**src/rtl/sr_result_voter.sv**
```systemverilog
// sr_result_voter: windowed majority vote of frame classes plus truncated mean of regression results.
// Optional SR_VOTE_CONF_EN: majorities below THRESH are reported as class 4'hF.
module sr_result_voter #(
   parameter int WIN    = 8,
   parameter int THRESH = 5
) (
   input  logic        clk,
   input  logic        reset,
   input  logic        in_valid,
   input  logic [3:0]  in_class,
   input  logic [23:0] in_regres,
   input  logic        clear,
   output logic        vote_valid,
   output logic [3:0]  vote_class,
   output logic [4:0]  vote_count,
   output logic [23:0] mean_regres,
   output logic [4:0]  frame_cnt,
   output logic        overflow
);
   localparam int LW = $clog2(WIN);
   localparam int SW = 24 + LW;

   typedef enum logic [1:0] {COLLECT, SCAN, EMIT} state_t;

   state_t      state, state_nx;
   logic [4:0]  hist [16];
   logic [SW-1:0] sum;
   logic        pend_v, pend_nx, store_new, drop;
   logic [3:0]  pend_cls;
   logic [23:0] pend_reg;
   logic [3:0]  idx, max_cls;
   logic [4:0]  max_cnt;
   logic        acc, last;
   logic [3:0]  acc_cls;
   logic [23:0] acc_reg;

   always_comb begin
      acc       = state == COLLECT && (pend_v || in_valid);
      acc_cls   = pend_v ? pend_cls : in_class;
      acc_reg   = pend_v ? pend_reg : in_regres;
      last      = acc && frame_cnt == 5'(WIN - 1);
      // A pending entry is drained on a COLLECT cycle, so a new result refills it only then.
      store_new = in_valid && (state == COLLECT ? pend_v : !pend_v);
      drop      = in_valid && state != COLLECT && pend_v;
      pend_nx   = state == COLLECT ? (in_valid && pend_v) : (pend_v || in_valid);
      state_nx  = state;
      if (clear)
         state_nx = COLLECT;
      else if (state == COLLECT)
         state_nx = last ? SCAN : COLLECT;
      else if (state == SCAN)
         state_nx = idx == 4'd15 ? EMIT : SCAN;
      else
         state_nx = COLLECT;
   end

   always_ff @(posedge clk) begin
      if (!reset) begin
         state       <= COLLECT;
         for (int i = 0; i < 16; i++) hist[i] <= '0;
         sum         <= '0;
         pend_v      <= 1'b0;
         pend_cls    <= '0;
         pend_reg    <= '0;
         idx         <= '0;
         max_cls     <= '0;
         max_cnt     <= '0;
         frame_cnt   <= '0;
         vote_valid  <= 1'b0;
         vote_class  <= '0;
         vote_count  <= '0;
         mean_regres <= '0;
         overflow    <= 1'b0;
      end else begin
         state      <= state_nx;
         vote_valid <= 1'b0;
         if (clear) begin
            for (int i = 0; i < 16; i++) hist[i] <= '0;
            sum       <= '0;
            frame_cnt <= '0;
            pend_v    <= 1'b0;
         end else begin
            if (drop) overflow <= 1'b1;
            pend_v <= pend_nx;
            if (store_new) begin
               pend_cls <= in_class;
               pend_reg <= in_regres;
            end
            if (state == EMIT) begin
               vote_valid  <= 1'b1;
`ifdef SR_VOTE_CONF_EN
               vote_class  <= max_cnt < 5'(THRESH) ? 4'hF : max_cls;
`else
               vote_class  <= max_cls;
`endif
               vote_count  <= max_cnt;
               mean_regres <= 24'(sum >> LW);
               for (int i = 0; i < 16; i++) hist[i] <= '0;
               sum         <= '0;
               frame_cnt   <= '0;
            end else if (acc) begin
               hist[acc_cls] <= hist[acc_cls] + 5'd1;
               sum           <= sum + SW'(acc_reg);
               frame_cnt     <= frame_cnt + 5'd1;
               if (last) begin
                  idx     <= '0;
                  max_cnt <= '0;
                  max_cls <= '0;
               end
            end
            // Strictly-greater update keeps the lowest class index on ties.
            if (state == SCAN) begin
               idx <= idx + 4'd1;
               if (hist[idx] > max_cnt) begin
                  max_cnt <= hist[idx];
                  max_cls <= idx;
               end
            end
         end
      end
   end
endmodule
```
**config.mk**
```make
export PLATFORM = asap7
export DESIGN_NAME = sr_result_voter
export DESIGN_NICKNAME = d
export VERILOG_FILES = /design/src/rtl/sr_result_voter.sv
export SDC_FILE = /design/constraint.sdc
export NUM_CORES = 1
export LEC_CHECK = 0
export ABC_AREA = 0
export ABC_CLOCK_PERIOD_IN_PS = 440
export BUFFER_PORTS_ARGS = -buffer_cell BUFx2_ASAP7_75t_R
export CORE_MARGIN = 1
export CORE_UTILIZATION = 30
export CORNER = TC
export CTS_CLUSTER_DIAMETER = 15
export DETAILED_ROUTE_END_ITERATION = 10
export PLACE_DENSITY_LB_ADDON = 0.3
export SLEW_MARGIN = 20
export SYNTH_ARGS = -nofsm -noshare
export SYNTH_HDL_FRONTEND = slang
export SYNTH_SLANG_ARGS = --single-unit
```
**constraint.sdc**
```tcl
# times in ps, capacitances in fF
create_clock -name clk -period 440 [get_ports clk]
set_clock_uncertainty 10 [all_clocks]
set_input_delay 88 -clock clk [delete_from_list [all_inputs] [get_ports clk]]
set_output_delay 88 -clock clk [all_outputs]
set_load 0.5 [all_outputs]
```
==> reports/results.ini, run 1 <==
[status]
status=finished with violations
failed_checks=negative setup slack

[power]
cellLeakagePower_nw=213
vdd_ir_drop_max_uv=3950
total_power_mw=1.28
power_density_nw_per_um2=6360

[setup_path]
r2r_setup_slack_ps=-18
reg2reg_depth=14
cp-end-kind=flop
startpoint=pend_v
rr_endpoint=hist[13][4]
cp_max_fo=8
required_ps=497
worstSetupPathType=flop to flop
crit_arrival_ps=515
crit_path_start_kind=flop
rr_startpoint=pend_v

[min_path]
whs_path_depth=2
holdPathEnd=pend_reg[10]
hold_path.class=primary input to flop
hold_path.startpoint=in_regres[10]

[drt]
wire_per_inst_um=2.39
wirelength_um=4240
vias=13400
routed_via_density=7.55
drc=0
drt_iter0_drc=362
postRouteAntennaNets=0
first_pass_iters=4

[yosys]
synth_top_area_frac=0.325
synthesis.nets=1476
synthCells=1444
synth_cell_type_count=41
ys_seq_elements=195
yosys-top-cells-area=DFFHQNx1 33%, OA211x2 9.1%, NAND2x1 8.6%
yosysTopAreaCell=DFFHQNx1
seq_area_frac_synth=0.325
ys.warnings.count=1
synth_area_per_cell_sq_um=0.121
netlist_area_sq_um=175

[clock_tree]
cts_tree=built
hold_buffers=0
cts.sink_count=195
clk_pin_slew_worst_paths_ps=15
cts_buffer_depth=2
cts_root_buf=BUFx8
htreeDepth=4
cts_made_buffers=17
clkLatencyLatePin_ps=87

[final_layout]
drive_gt1_frac=0.367
fin_area_sq_um=202
reg_top3=hist x80, sum x27
largest_register=hist
fin_nets=1611
diodes=0
area_growth_pct=15.5
largest_reg_flops=80
nFillCells=2681

[floorplan]
die_w_um=26.1
ios=72
initial_utilization=0.302
die_y_um=26.1
core_sq_um=579
num_rows=89
dieArea_sq_um=684

[grt]
grt_pass1_wl_um=6240
grt_max_degree=69
grt_usage=0.0732
grt-ovfl-total=0
grt_pass1_vias=11600

[sta]
slew-limit-headroom=0.475
whs_ps=22.4
final.period_utilization=1.04
finalMaxSlewViolations=0
hold_viol_final=0
min_period_ps=458
grt_setup_unrepaired=true
max_freq_ghz=2.18
post-route-worst-setup-slack_ps=-18.4
tightest_slew_ps=168
final-setup-viol-count=45

[placement]
pre_cts_ws_ps=-25.8
post-dp-hpwl_um=3020
routabilityCongestion=0.601
port_buffers=71
dpl_cell_area_sq_um=188

[flow_run]
cap_violations=0

-- power by group --
group / total, mW / switching, mW / internal (mW)
clock: 0.580 / 0.232 / 0.348
sequential: 0.539 / 0.00626 / 0.533
combinational: 0.165 / 0.0871 / 0.0775
total: 1.28 / 0.325 / 0.959
-- how the worst max path moves through the flow --
stage	endpoint	slack, ps	depth (start not counted)
after floorplan	hist[10][4]	-5	14
after global placement	hist[11][4]	-29	12
after detailed placement	hist[5][4]	-26	12
after CTS	max_cnt[3]	-8	13
after global routing	hist[3][4]	-28	14
final	hist[13][4]	-18	14
-- synth_stat cells, drive strengths merged --
master    n
AND4     34
OA31      1
AO21    116
OA33      1
AND2     56
AND5      4
NAND3    15
NAND2   178
AO22      1
OR3     112
AOI21    14
OA211   137
DFFHQN  195
INV     148
NOR3      3
OR4      20
AOI22     1
OAI21   101
AND3     63
BUF      92
OA21     45
OR2      20
AO221     5
XOR2     13
NOR2     20
AO32      4
OAI22     2
XNOR2    23
AOI211    6
MAJ      13
AO211     1
-- cells in the final DEF (no fill, tap or decap), types with 3 or more instances in the layout --
| cell | n |
|---|---|
| INVx6 | 6 |
| BUFx16f | 16 |
| NAND2x1 | 166 |
| BUFx12f | 4 |
| AO21x1 | 113 |
| NOR2x2 | 5 |
| NAND3x1 | 15 |
| BUFx6f | 31 |
| OR2x6 | 3 |
| MAJx2 | 13 |
| AND4x2 | 5 |
| BUFx3 | 92 |
| OA211x2 | 137 |
| AO21x2 | 3 |
| NOR2x1 | 15 |
| BUFx4f | 6 |
| AND2x4 | 5 |
| AO32x1 | 4 |
| BUFx10 | 3 |
| DFFHQNx2 | 3 |
| OR3x1 | 111 |
| BUFx2 | 72 |
| OR2x2 | 17 |
| AND2x2 | 51 |
| AOI211x1 | 6 |
| OA21x2 | 45 |
| XNOR2x2 | 23 |
| AO221x1 | 5 |
| AND5x1 | 4 |
| DFFHQNx1 | 192 |
| AOI21x1 | 14 |
| INVx1 | 146 |
| AND4x1 | 29 |
| XOR2x2 | 13 |
| OAI21x1 | 101 |
| OR4x1 | 20 |
| AND3x1 | 61 |
| NAND2x2 | 12 |
-- timing repair --
action	4_1_cts	5_1_grt
cloned	2	7
hold endpoints to repair	0	0
setup buffers	1	25
setup endpoints to repair	56	66
pin swaps	2	48
resized for setup	10	62
-- cell families (layout without fill, tap and decap cells) --
kind of cell    Yosys count  in the layout  synth area share
compound gates          435            435             0.272
xor+xnor                 36             36            0.0330
buf+inv                 240            388            0.0818
simple gates            525            525             0.278
fa+ha+maj                13             13           0.00975
flops                   195            195             0.325
-- through the flow --
stage          utilization  std cells  setup TNS (ps)
2_1_floorplan            -       1444           -48.4
3_3_place_gp         0.325       1703           -1113
3_5_place_dp         0.325       1703            -962
4_1_cts              0.340       1738           -69.4
5_1_grt              0.349       1770           -1153
6_report             0.349       1770            -424
-- final cells by class --
type | instances | area, sq um | share of cell area
Sequential cell | 195 | 56.9 | 0.282
Inverter | 148 | 6.63 | 0.0328
Multi-Input combinational cell | 1009 | 105 | 0.520
Tap cell | 178 | 5.19 | 0.0257
Timing Repair inverter | 4 | 0.875 | 0.00433
Clock inverter | 9 | 0.948 | 0.00469
Timing Repair Buffer | 204 | 19.4 | 0.0963
Clock buffer | 23 | 6.91 | 0.0342
-- critical path, cell delays in order (launching register included) --
cell	delay [ps]
DFFHQNx2	67
BUFx12f	30
BUFx12f	25
NAND2x2	18
NAND2x2	27
BUFx6f	31
NAND2x1	11
OA211x2	28
OA21x2	25
NOR3x2	17
OR3x2	42
NOR2x1	15
XNOR2x2	42
BUFx6f	23
OAI21x1	14
-- layer usage --
layer / global-route usage / part of all wire / wire length (um) / vias up
M1: - / - / - / 5303
M2: 0.176 / 0.43 / 1810 / 7393
M3: 0.143 / 0.48 / 2040 / 590
M4: 0.0197 / 0.070 / 297 / 77
M5: 0.0175 / 0.019 / 82 / 0
M6: 0 / 0 / 0 / 0
M7: 0 / 0 / 0 / -
Note: power is estimated with default switching activity, not from simulation.
==> inputs of run 2 (changes only) <==
--- a/config.mk
+++ b/config.mk
@@ -14,6 +14,7 @@
 export CTS_CLUSTER_DIAMETER = 15
 export DETAILED_ROUTE_END_ITERATION = 10
 export PLACE_DENSITY_LB_ADDON = 0.3
+export REMOVE_ABC_BUFFERS = 1
 export SLEW_MARGIN = 20
 export SYNTH_ARGS = -nofsm -noshare
 export SYNTH_HDL_FRONTEND = slang
==> reports/results.ini, run 2 (synthesis results as in run 1) <==
[final_layout]
area_growth_pct=17.8  ; was 15.5%
nFillCells=2776  ; was 2681
largest_register=hist  ; unchanged
final_common_cell=DFFHQNx1  ; unchanged
largest_reg_flops=80  ; unchanged
finalNonFillerCells=1793  ; was 1770
fin_area_sq_um=206  ; was 202 sq um
diodes=0  ; unchanged
reg_top3=hist x80, sum x27  ; unchanged
layout_common_cells=192 x DFFHQNx1, 164 x NAND2x1, 145 x INVx1  ; was 192 x DFFHQNx1, 166 x NAND2x1, 146 x INVx1
drive_gt1_frac=0.376  ; was 0.367
fin_nets=1634  ; was 1611

[floorplan]
die_w_um=26.1  ; unchanged
initial_utilization=0.302  ; unchanged
die_y_um=26.1  ; unchanged
num_rows=89  ; unchanged
core_sq_um=579  ; unchanged
dieArea_sq_um=684  ; unchanged
ios=72  ; unchanged

[drt]
wire_per_inst_um=2.39  ; about the same
vias=13600  ; was 13400
first_pass_iters=4  ; unchanged
wl_m2_um=1770  ; was 1810 um
postRouteAntennaNets=0  ; unchanged
drc=0  ; unchanged
topRoutingLayerUsed=M5  ; unchanged
m3_length_um=2060  ; was 2040 um
m4WireLength_um=376  ; was 297 um
wirelength_um=4290  ; was 4240 um
drt_iter0_drc=299  ; was 362
routed_via_density=7.57  ; was 7.55

[clock_tree]
cts.sink_count=195  ; unchanged
cts_made_buffers=17  ; unchanged
clkLatencyLatePin_ps=84  ; was 87 ps
cts_root_buf=BUFx8  ; unchanged
cts_buffer_depth=2  ; unchanged
hold_buffers=0  ; unchanged
htreeDepth=4  ; unchanged
cts_tree=built  ; unchanged
clk_pin_slew_worst_paths_ps=18  ; was 15 ps

[power]
cellLeakagePower_nw=220  ; was 213 nW
vdd_ir_drop_max_uv=3830  ; was 3950 uV
power_density_nw_per_um2=6350  ; was 6360 nW/um^2

[setup_path]
rr_endpoint=max_cnt[1]  ; was hist[13][4]
r2r_setup_slack_ps=-18  ; about the same
worstPathCellList=BUFx12f > BUFx3 > NAND2x1 > OA211x2 > AO21x1 > OA211x2 > AO21x2 > MAJx2 > AO21x1 > AO32x1 > OAI21x1 > NAND2x2 > OAI21x1  ; was BUFx12f > BUFx12f > NAND2x2 > NAND2x2 > BUFx6f > NAND2x1 > OA211x2 > OA21x2 > NOR3x2 > OR3x2 > NOR2x1 > XNOR2x2 > BUFx6f > OAI21x1
cpMaxStageDelayCell=DFFHQNx2  ; unchanged
worstSetupPathType=flop to flop  ; unchanged
crit_path_start_kind=flop  ; unchanged
reg2reg_depth=13  ; was 14
cp-end-kind=flop  ; unchanged
cp_max_fo=9  ; was 8
slowest_delay_ps=76  ; was 67 ps
crit_arrival_ps=513  ; was 515 ps
required_ps=494  ; was 497 ps

[placement]
dpl_cell_area_sq_um=190  ; was 188 sq um
post-dp-hpwl_um=3050  ; was 3020 um
routabilityCongestion=0.583  ; was 0.601
port_buffers=71  ; unchanged
dp_cells=1722  ; was 1703

[sta]
tightest_slew_ps=162  ; was 168 ps
post-route-worst-setup-slack_ps=-18.3  ; was -18.4 ps
finalMaxSlewViolations=0  ; unchanged
max_freq_ghz=2.18  ; about the same
grt_setup_unrepaired=true  ; unchanged
hold_viol_final=0  ; unchanged
final-setup-viol-count=47  ; was 45
whs_ps=26.4  ; was 22.4 ps
slew-limit-headroom=0.495  ; was 0.475
final.period_utilization=1.04  ; about the same
min_period_ps=458  ; about the same

[status]
status=finished with violations  ; unchanged
failed_checks=negative setup slack  ; unchanged

[min_path]
holdPathEnd=pend_reg[23]  ; was pend_reg[10]
hold_path.startpoint=in_regres[23]  ; was in_regres[10]
hold_path.class=primary input to flop  ; unchanged
whs_path_depth=2  ; unchanged

[grt]
grt_max_degree=69  ; unchanged
grt-ovfl-total=0  ; unchanged
grt_usage=0.0732  ; about the same
grt_pass1_vias=11700  ; was 11600
grt_pass1_wl_um=6280  ; was 6240 um

[flow_run]
cap_violations=0  ; unchanged

-- run 2: cell count changes in the layout (fill, tap and decap cells not counted), moves of 3 or more --
cell          delta
BUFx6f           -3
BUFx3           +19
BUFx12f          +7
CKINVDCx6p67     +3
INVx6            -3
NAND2x2          +3
-- run 2: per-stage QoR --
stage / TNS [ps] / setup WS (ps) / total power, mW / util
floorplan: -15375 / -182 / 0.664 / -
global placement: -139 / -6.75 / 0.714 / 0.328
detailed placement: -198 / -8.57 / 0.715 / 0.328
CTS: -42.6 / -6.61 / 1.31 / 0.345
global route: -1008 / -27.2 / 1.34 / 0.356
finish: -446 / -18.3 / 1.31 / 0.356
-- run 2: critical path: cells and delay by family, from the launching register on --
family	cells	cell delay, ps
AOI/OAI and AO/OA	8	231
DFF	1	76
buffers and inverters	2	49
and+or+nand+nor	2	33
adders and majority gates	1	30
-- run 2: report_power, final --
part	switching, mW	internal, mW
combinational	0.0868	0.0790
sequential	0.00561	0.532
clock	0.242	0.362
total	0.335	0.973
-- run 2: worst max-delay path by stage --
stage,endpoint,cells past startpoint
global placement,hist[2][4],14
CTS,max_cnt[1],12
global route,hist[8][4],13
detailed placement,hist[2][4],14
finish,max_cnt[1],13
floorplan,hist[0][4],11
-- run 2: area by class of cell --
type	count	area, sq um	area share
clock buffers	23	7.10	0.0345
clock inverters	9	2.14	0.0104
inverters	148	6.58	0.0319
multi-input cells	1010	105	0.511
flip-flops and latches	195	56.9	0.276
well taps	178	5.19	0.0252
repair buffers	229	22.7	0.110
repair inverters	1	0.0875	0.000425
-- run 2: routing by layer --
metal | vias to the layer above | GRT usage
M7 | - | 0
M6 | 0 | 0
M5 | 0 | 0.0150
M4 | 55 | 0.0259
M3 | 649 | 0.143
M2 | 7516 | 0.173
M1 | 5350 | -
-- run 2: what timing repair did --
action,CTS,global route
setup endpoints to repair,26,50
pin swaps,1,55
endpoints found under the hold margin,0,0
setup buffers,0,27
gates resized for setup,6,57
gates cloned,1,12
==> inputs of run 3 (changes only) <==
--- a/config.mk
+++ b/config.mk
@@ -11,10 +11,11 @@
 export CORE_MARGIN = 1
 export CORE_UTILIZATION = 30
 export CORNER = TC
-export CTS_CLUSTER_DIAMETER = 15
 export DETAILED_ROUTE_END_ITERATION = 10
+export GPL_ROUTABILITY_DRIVEN = 0
 export PLACE_DENSITY_LB_ADDON = 0.3
 export REMOVE_ABC_BUFFERS = 1
+export SETUP_SLACK_MARGIN = 30.0
 export SLEW_MARGIN = 20
 export SYNTH_ARGS = -nofsm -noshare
 export SYNTH_HDL_FRONTEND = slang
==> reports/results.ini, run 3 (synthesis results as in run 1) <==
[min_path]
hold_path.class=primary input to flop  ; unchanged

[final_layout]
diodes=0  ; unchanged
fin_area_sq_um=208  ; was 206 sq um
final_common_cell=DFFHQNx1  ; unchanged
reg_top3=hist x80, sum x27  ; unchanged
layout_common_cells=192 x DFFHQNx1, 158 x NAND2x1, 145 x INVx1  ; was 192 x DFFHQNx1, 164 x NAND2x1, 145 x INVx1
drive_gt1_frac=0.384  ; was 0.376
largest_reg_flops=80  ; unchanged
nFillCells=2771  ; was 2776
area_growth_pct=19.0  ; was 17.8%
largest_register=hist  ; unchanged
fin_nets=1642  ; was 1634

[status]
status=finished with violations  ; unchanged
failed_checks=negative setup slack  ; unchanged

[grt]
grt_pass1_vias=11800  ; was 11700
grt-ovfl-total=0  ; unchanged
grt_usage=0.0747  ; was 0.0732
grt_pass1_wl_um=6400  ; was 6280 um
grt_max_degree=69  ; unchanged

[setup_path]
cp_max_fo=9  ; unchanged
crit_family=compound AO/OA/AOI/OAI gates  ; unchanged
cpMaxStageDelayCell=DFFHQNx2  ; unchanged
crit_path_start_kind=flop  ; unchanged
worstPathCellList=BUFx12f > BUFx3 > NAND2x1 > OA211x2 > AO21x1 > OA211x2 > AO21x2 > MAJx2 > AO21x1 > AO32x1 > OAI21x1 > NAND2x2 > OAI21x1  ; unchanged
path_buf_inv=2  ; unchanged
worstSetupPathType=flop to flop  ; unchanged
slowest_delay_ps=76  ; about the same
crit_arrival_ps=511  ; was 513 ps
required_ps=495  ; was 494 ps
cp-end-kind=flop  ; unchanged

[sta]
tightest_slew_ps=166  ; was 162 ps
whs_ps=25.8  ; was 26.4 ps
grt_setup_unrepaired=true  ; unchanged
tns_ps=-352  ; was -446 ps
final.period_utilization=1.04  ; about the same
slew-limit-headroom=0.481  ; was 0.495
hold_viol_final=0  ; unchanged
max_freq_ghz=2.19  ; was 2.18 GHz
post-route-worst-setup-slack_ps=-16.1  ; was -18.3 ps
final-setup-viol-count=45  ; was 47
min_period_ps=456  ; was 458 ps
finalMaxSlewViolations=0  ; unchanged

[drt]
first_pass_iters=4  ; unchanged
drc=0  ; unchanged
wl_m2_um=1790  ; was 1770 um
m4WireLength_um=374  ; was 376 um
topRoutingLayerUsed=M5  ; unchanged
postRouteAntennaNets=0  ; unchanged
drt_iter0_drc=299  ; unchanged
routed_via_density=7.55  ; was 7.57
vias=13600  ; about the same
m3_length_um=2080  ; was 2060 um
wirelength_um=4310  ; was 4290 um
wire_per_inst_um=2.40  ; was 2.39 um

[floorplan]
die_w_um=26.1  ; unchanged
initial_utilization=0.302  ; unchanged
die_y_um=26.1  ; unchanged
dieArea_sq_um=684  ; unchanged
num_rows=89  ; unchanged
core_sq_um=579  ; unchanged
ios=72  ; unchanged

[clock_tree]
cts_buffer_depth=2  ; unchanged
cts_root_buf=BUFx8  ; unchanged
clk_pin_slew_worst_paths_ps=18  ; about the same
cts.sink_count=195  ; unchanged
cts_made_buffers=17  ; unchanged
cts_tree=built  ; unchanged
clkLatencyLatePin_ps=84  ; about the same
htreeDepth=4  ; unchanged

[power]
p_switching_uw=336  ; was 335 uW
p_comb_frac=0.130  ; was 0.127
total_power_mw=1.31  ; about the same
internal_power_uw=977  ; was 973 uW
clkPwrFrac=0.460  ; was 0.462
switching_share=0.256  ; about the same
vdd_ir_drop_max_uv=3350  ; was 3830 uV
seq_power_share=0.410  ; was 0.411
cellLeakagePower_nw=224  ; was 220 nW
power_density_nw_per_um2=6310  ; was 6350 nW/um^2

[placement]
dpl_cell_area_sq_um=190  ; unchanged
pre_cts_ws_ps=-8.57  ; unchanged
post-dp-hpwl_um=3050  ; unchanged
port_buffers=71  ; unchanged

[flow_run]
cap_violations=0  ; unchanged

-- run 3: cell types whose count changed in the layout (fill, tap and decap cells not counted), moves of 2 or more --
cell / before / now
AND2x2: 50 / 48
AND2x4: 5 / 7
BUFx4: 2 / 0
BUFx6f: 28 / 35
NAND2x1: 164 / 158
NAND2x2: 15 / 21
OR2x2: 16 / 13
OR2x6: 4 / 7
-- run 3: metrics by stage --
stage | cells | utilization
2_1_floorplan | 1352 | -
3_3_place_gp | 1722 | 0.328
3_5_place_dp | 1722 | 0.328
4_1_cts | 1776 | 0.353
5_1_grt | 1801 | 0.360
6_report | 1801 | 0.360
-- run 3: area by class of cell --
class,instances,area [sq um],share of cell area
Clock inverter,9,2.14,0.0103
Tap cell,178,5.19,0.0249
Sequential cell,195,56.9,0.273
Multi-Input combinational cell,1010,106,0.511
Inverter,148,6.58,0.0316
Timing Repair inverter,1,0.117,0.000560
Timing Repair Buffer,237,23.8,0.114
Clock buffer,23,7.10,0.0341
-- run 3: worst paths after layout --
path	startpoint	to	slack, ps	depth (start not counted)
hold / removal	in_regres[23]	pend_reg[23]	26	2
setup reg to reg	flop	max_cnt[1]	-16	13
setup / recovery	flop	max_cnt[1]	-16	13
hold reg to reg	max_cls[3]	max_cls[3]	44	1
-- run 3: power by group through the flow --
stage / Clock, mW / Combinational (mW) / Sequential, mW
finish: 0.604 / 0.171 / 0.538
global route: 0.628 / 0.178 / 0.537
CTS: 0.612 / 0.166 / 0.539
detailed placement: 0 / 0.160 / 0.555
global placement: 0 / 0.159 / 0.555
floorplan: 0 / 0.110 / 0.555
-- run 3: repair_timing --
action | CTS | global route
hold buffers | 0 | 0
setup endpoints to repair | 86 | 104
pin swaps | 56 | 68
resized for setup | 56 | 32
setup buffers | 14 | 19
gates cloned | 8 | 6
-- run 3: layer usage --
layer / up-vias / global-route usage
M7: - / 0
M2: 7542 / 0.176
M6: 0 / 0
M1: 5366 / -
M3: 649 / 0.147
M4: 47 / 0.0267
M5: 0 / 0.0150
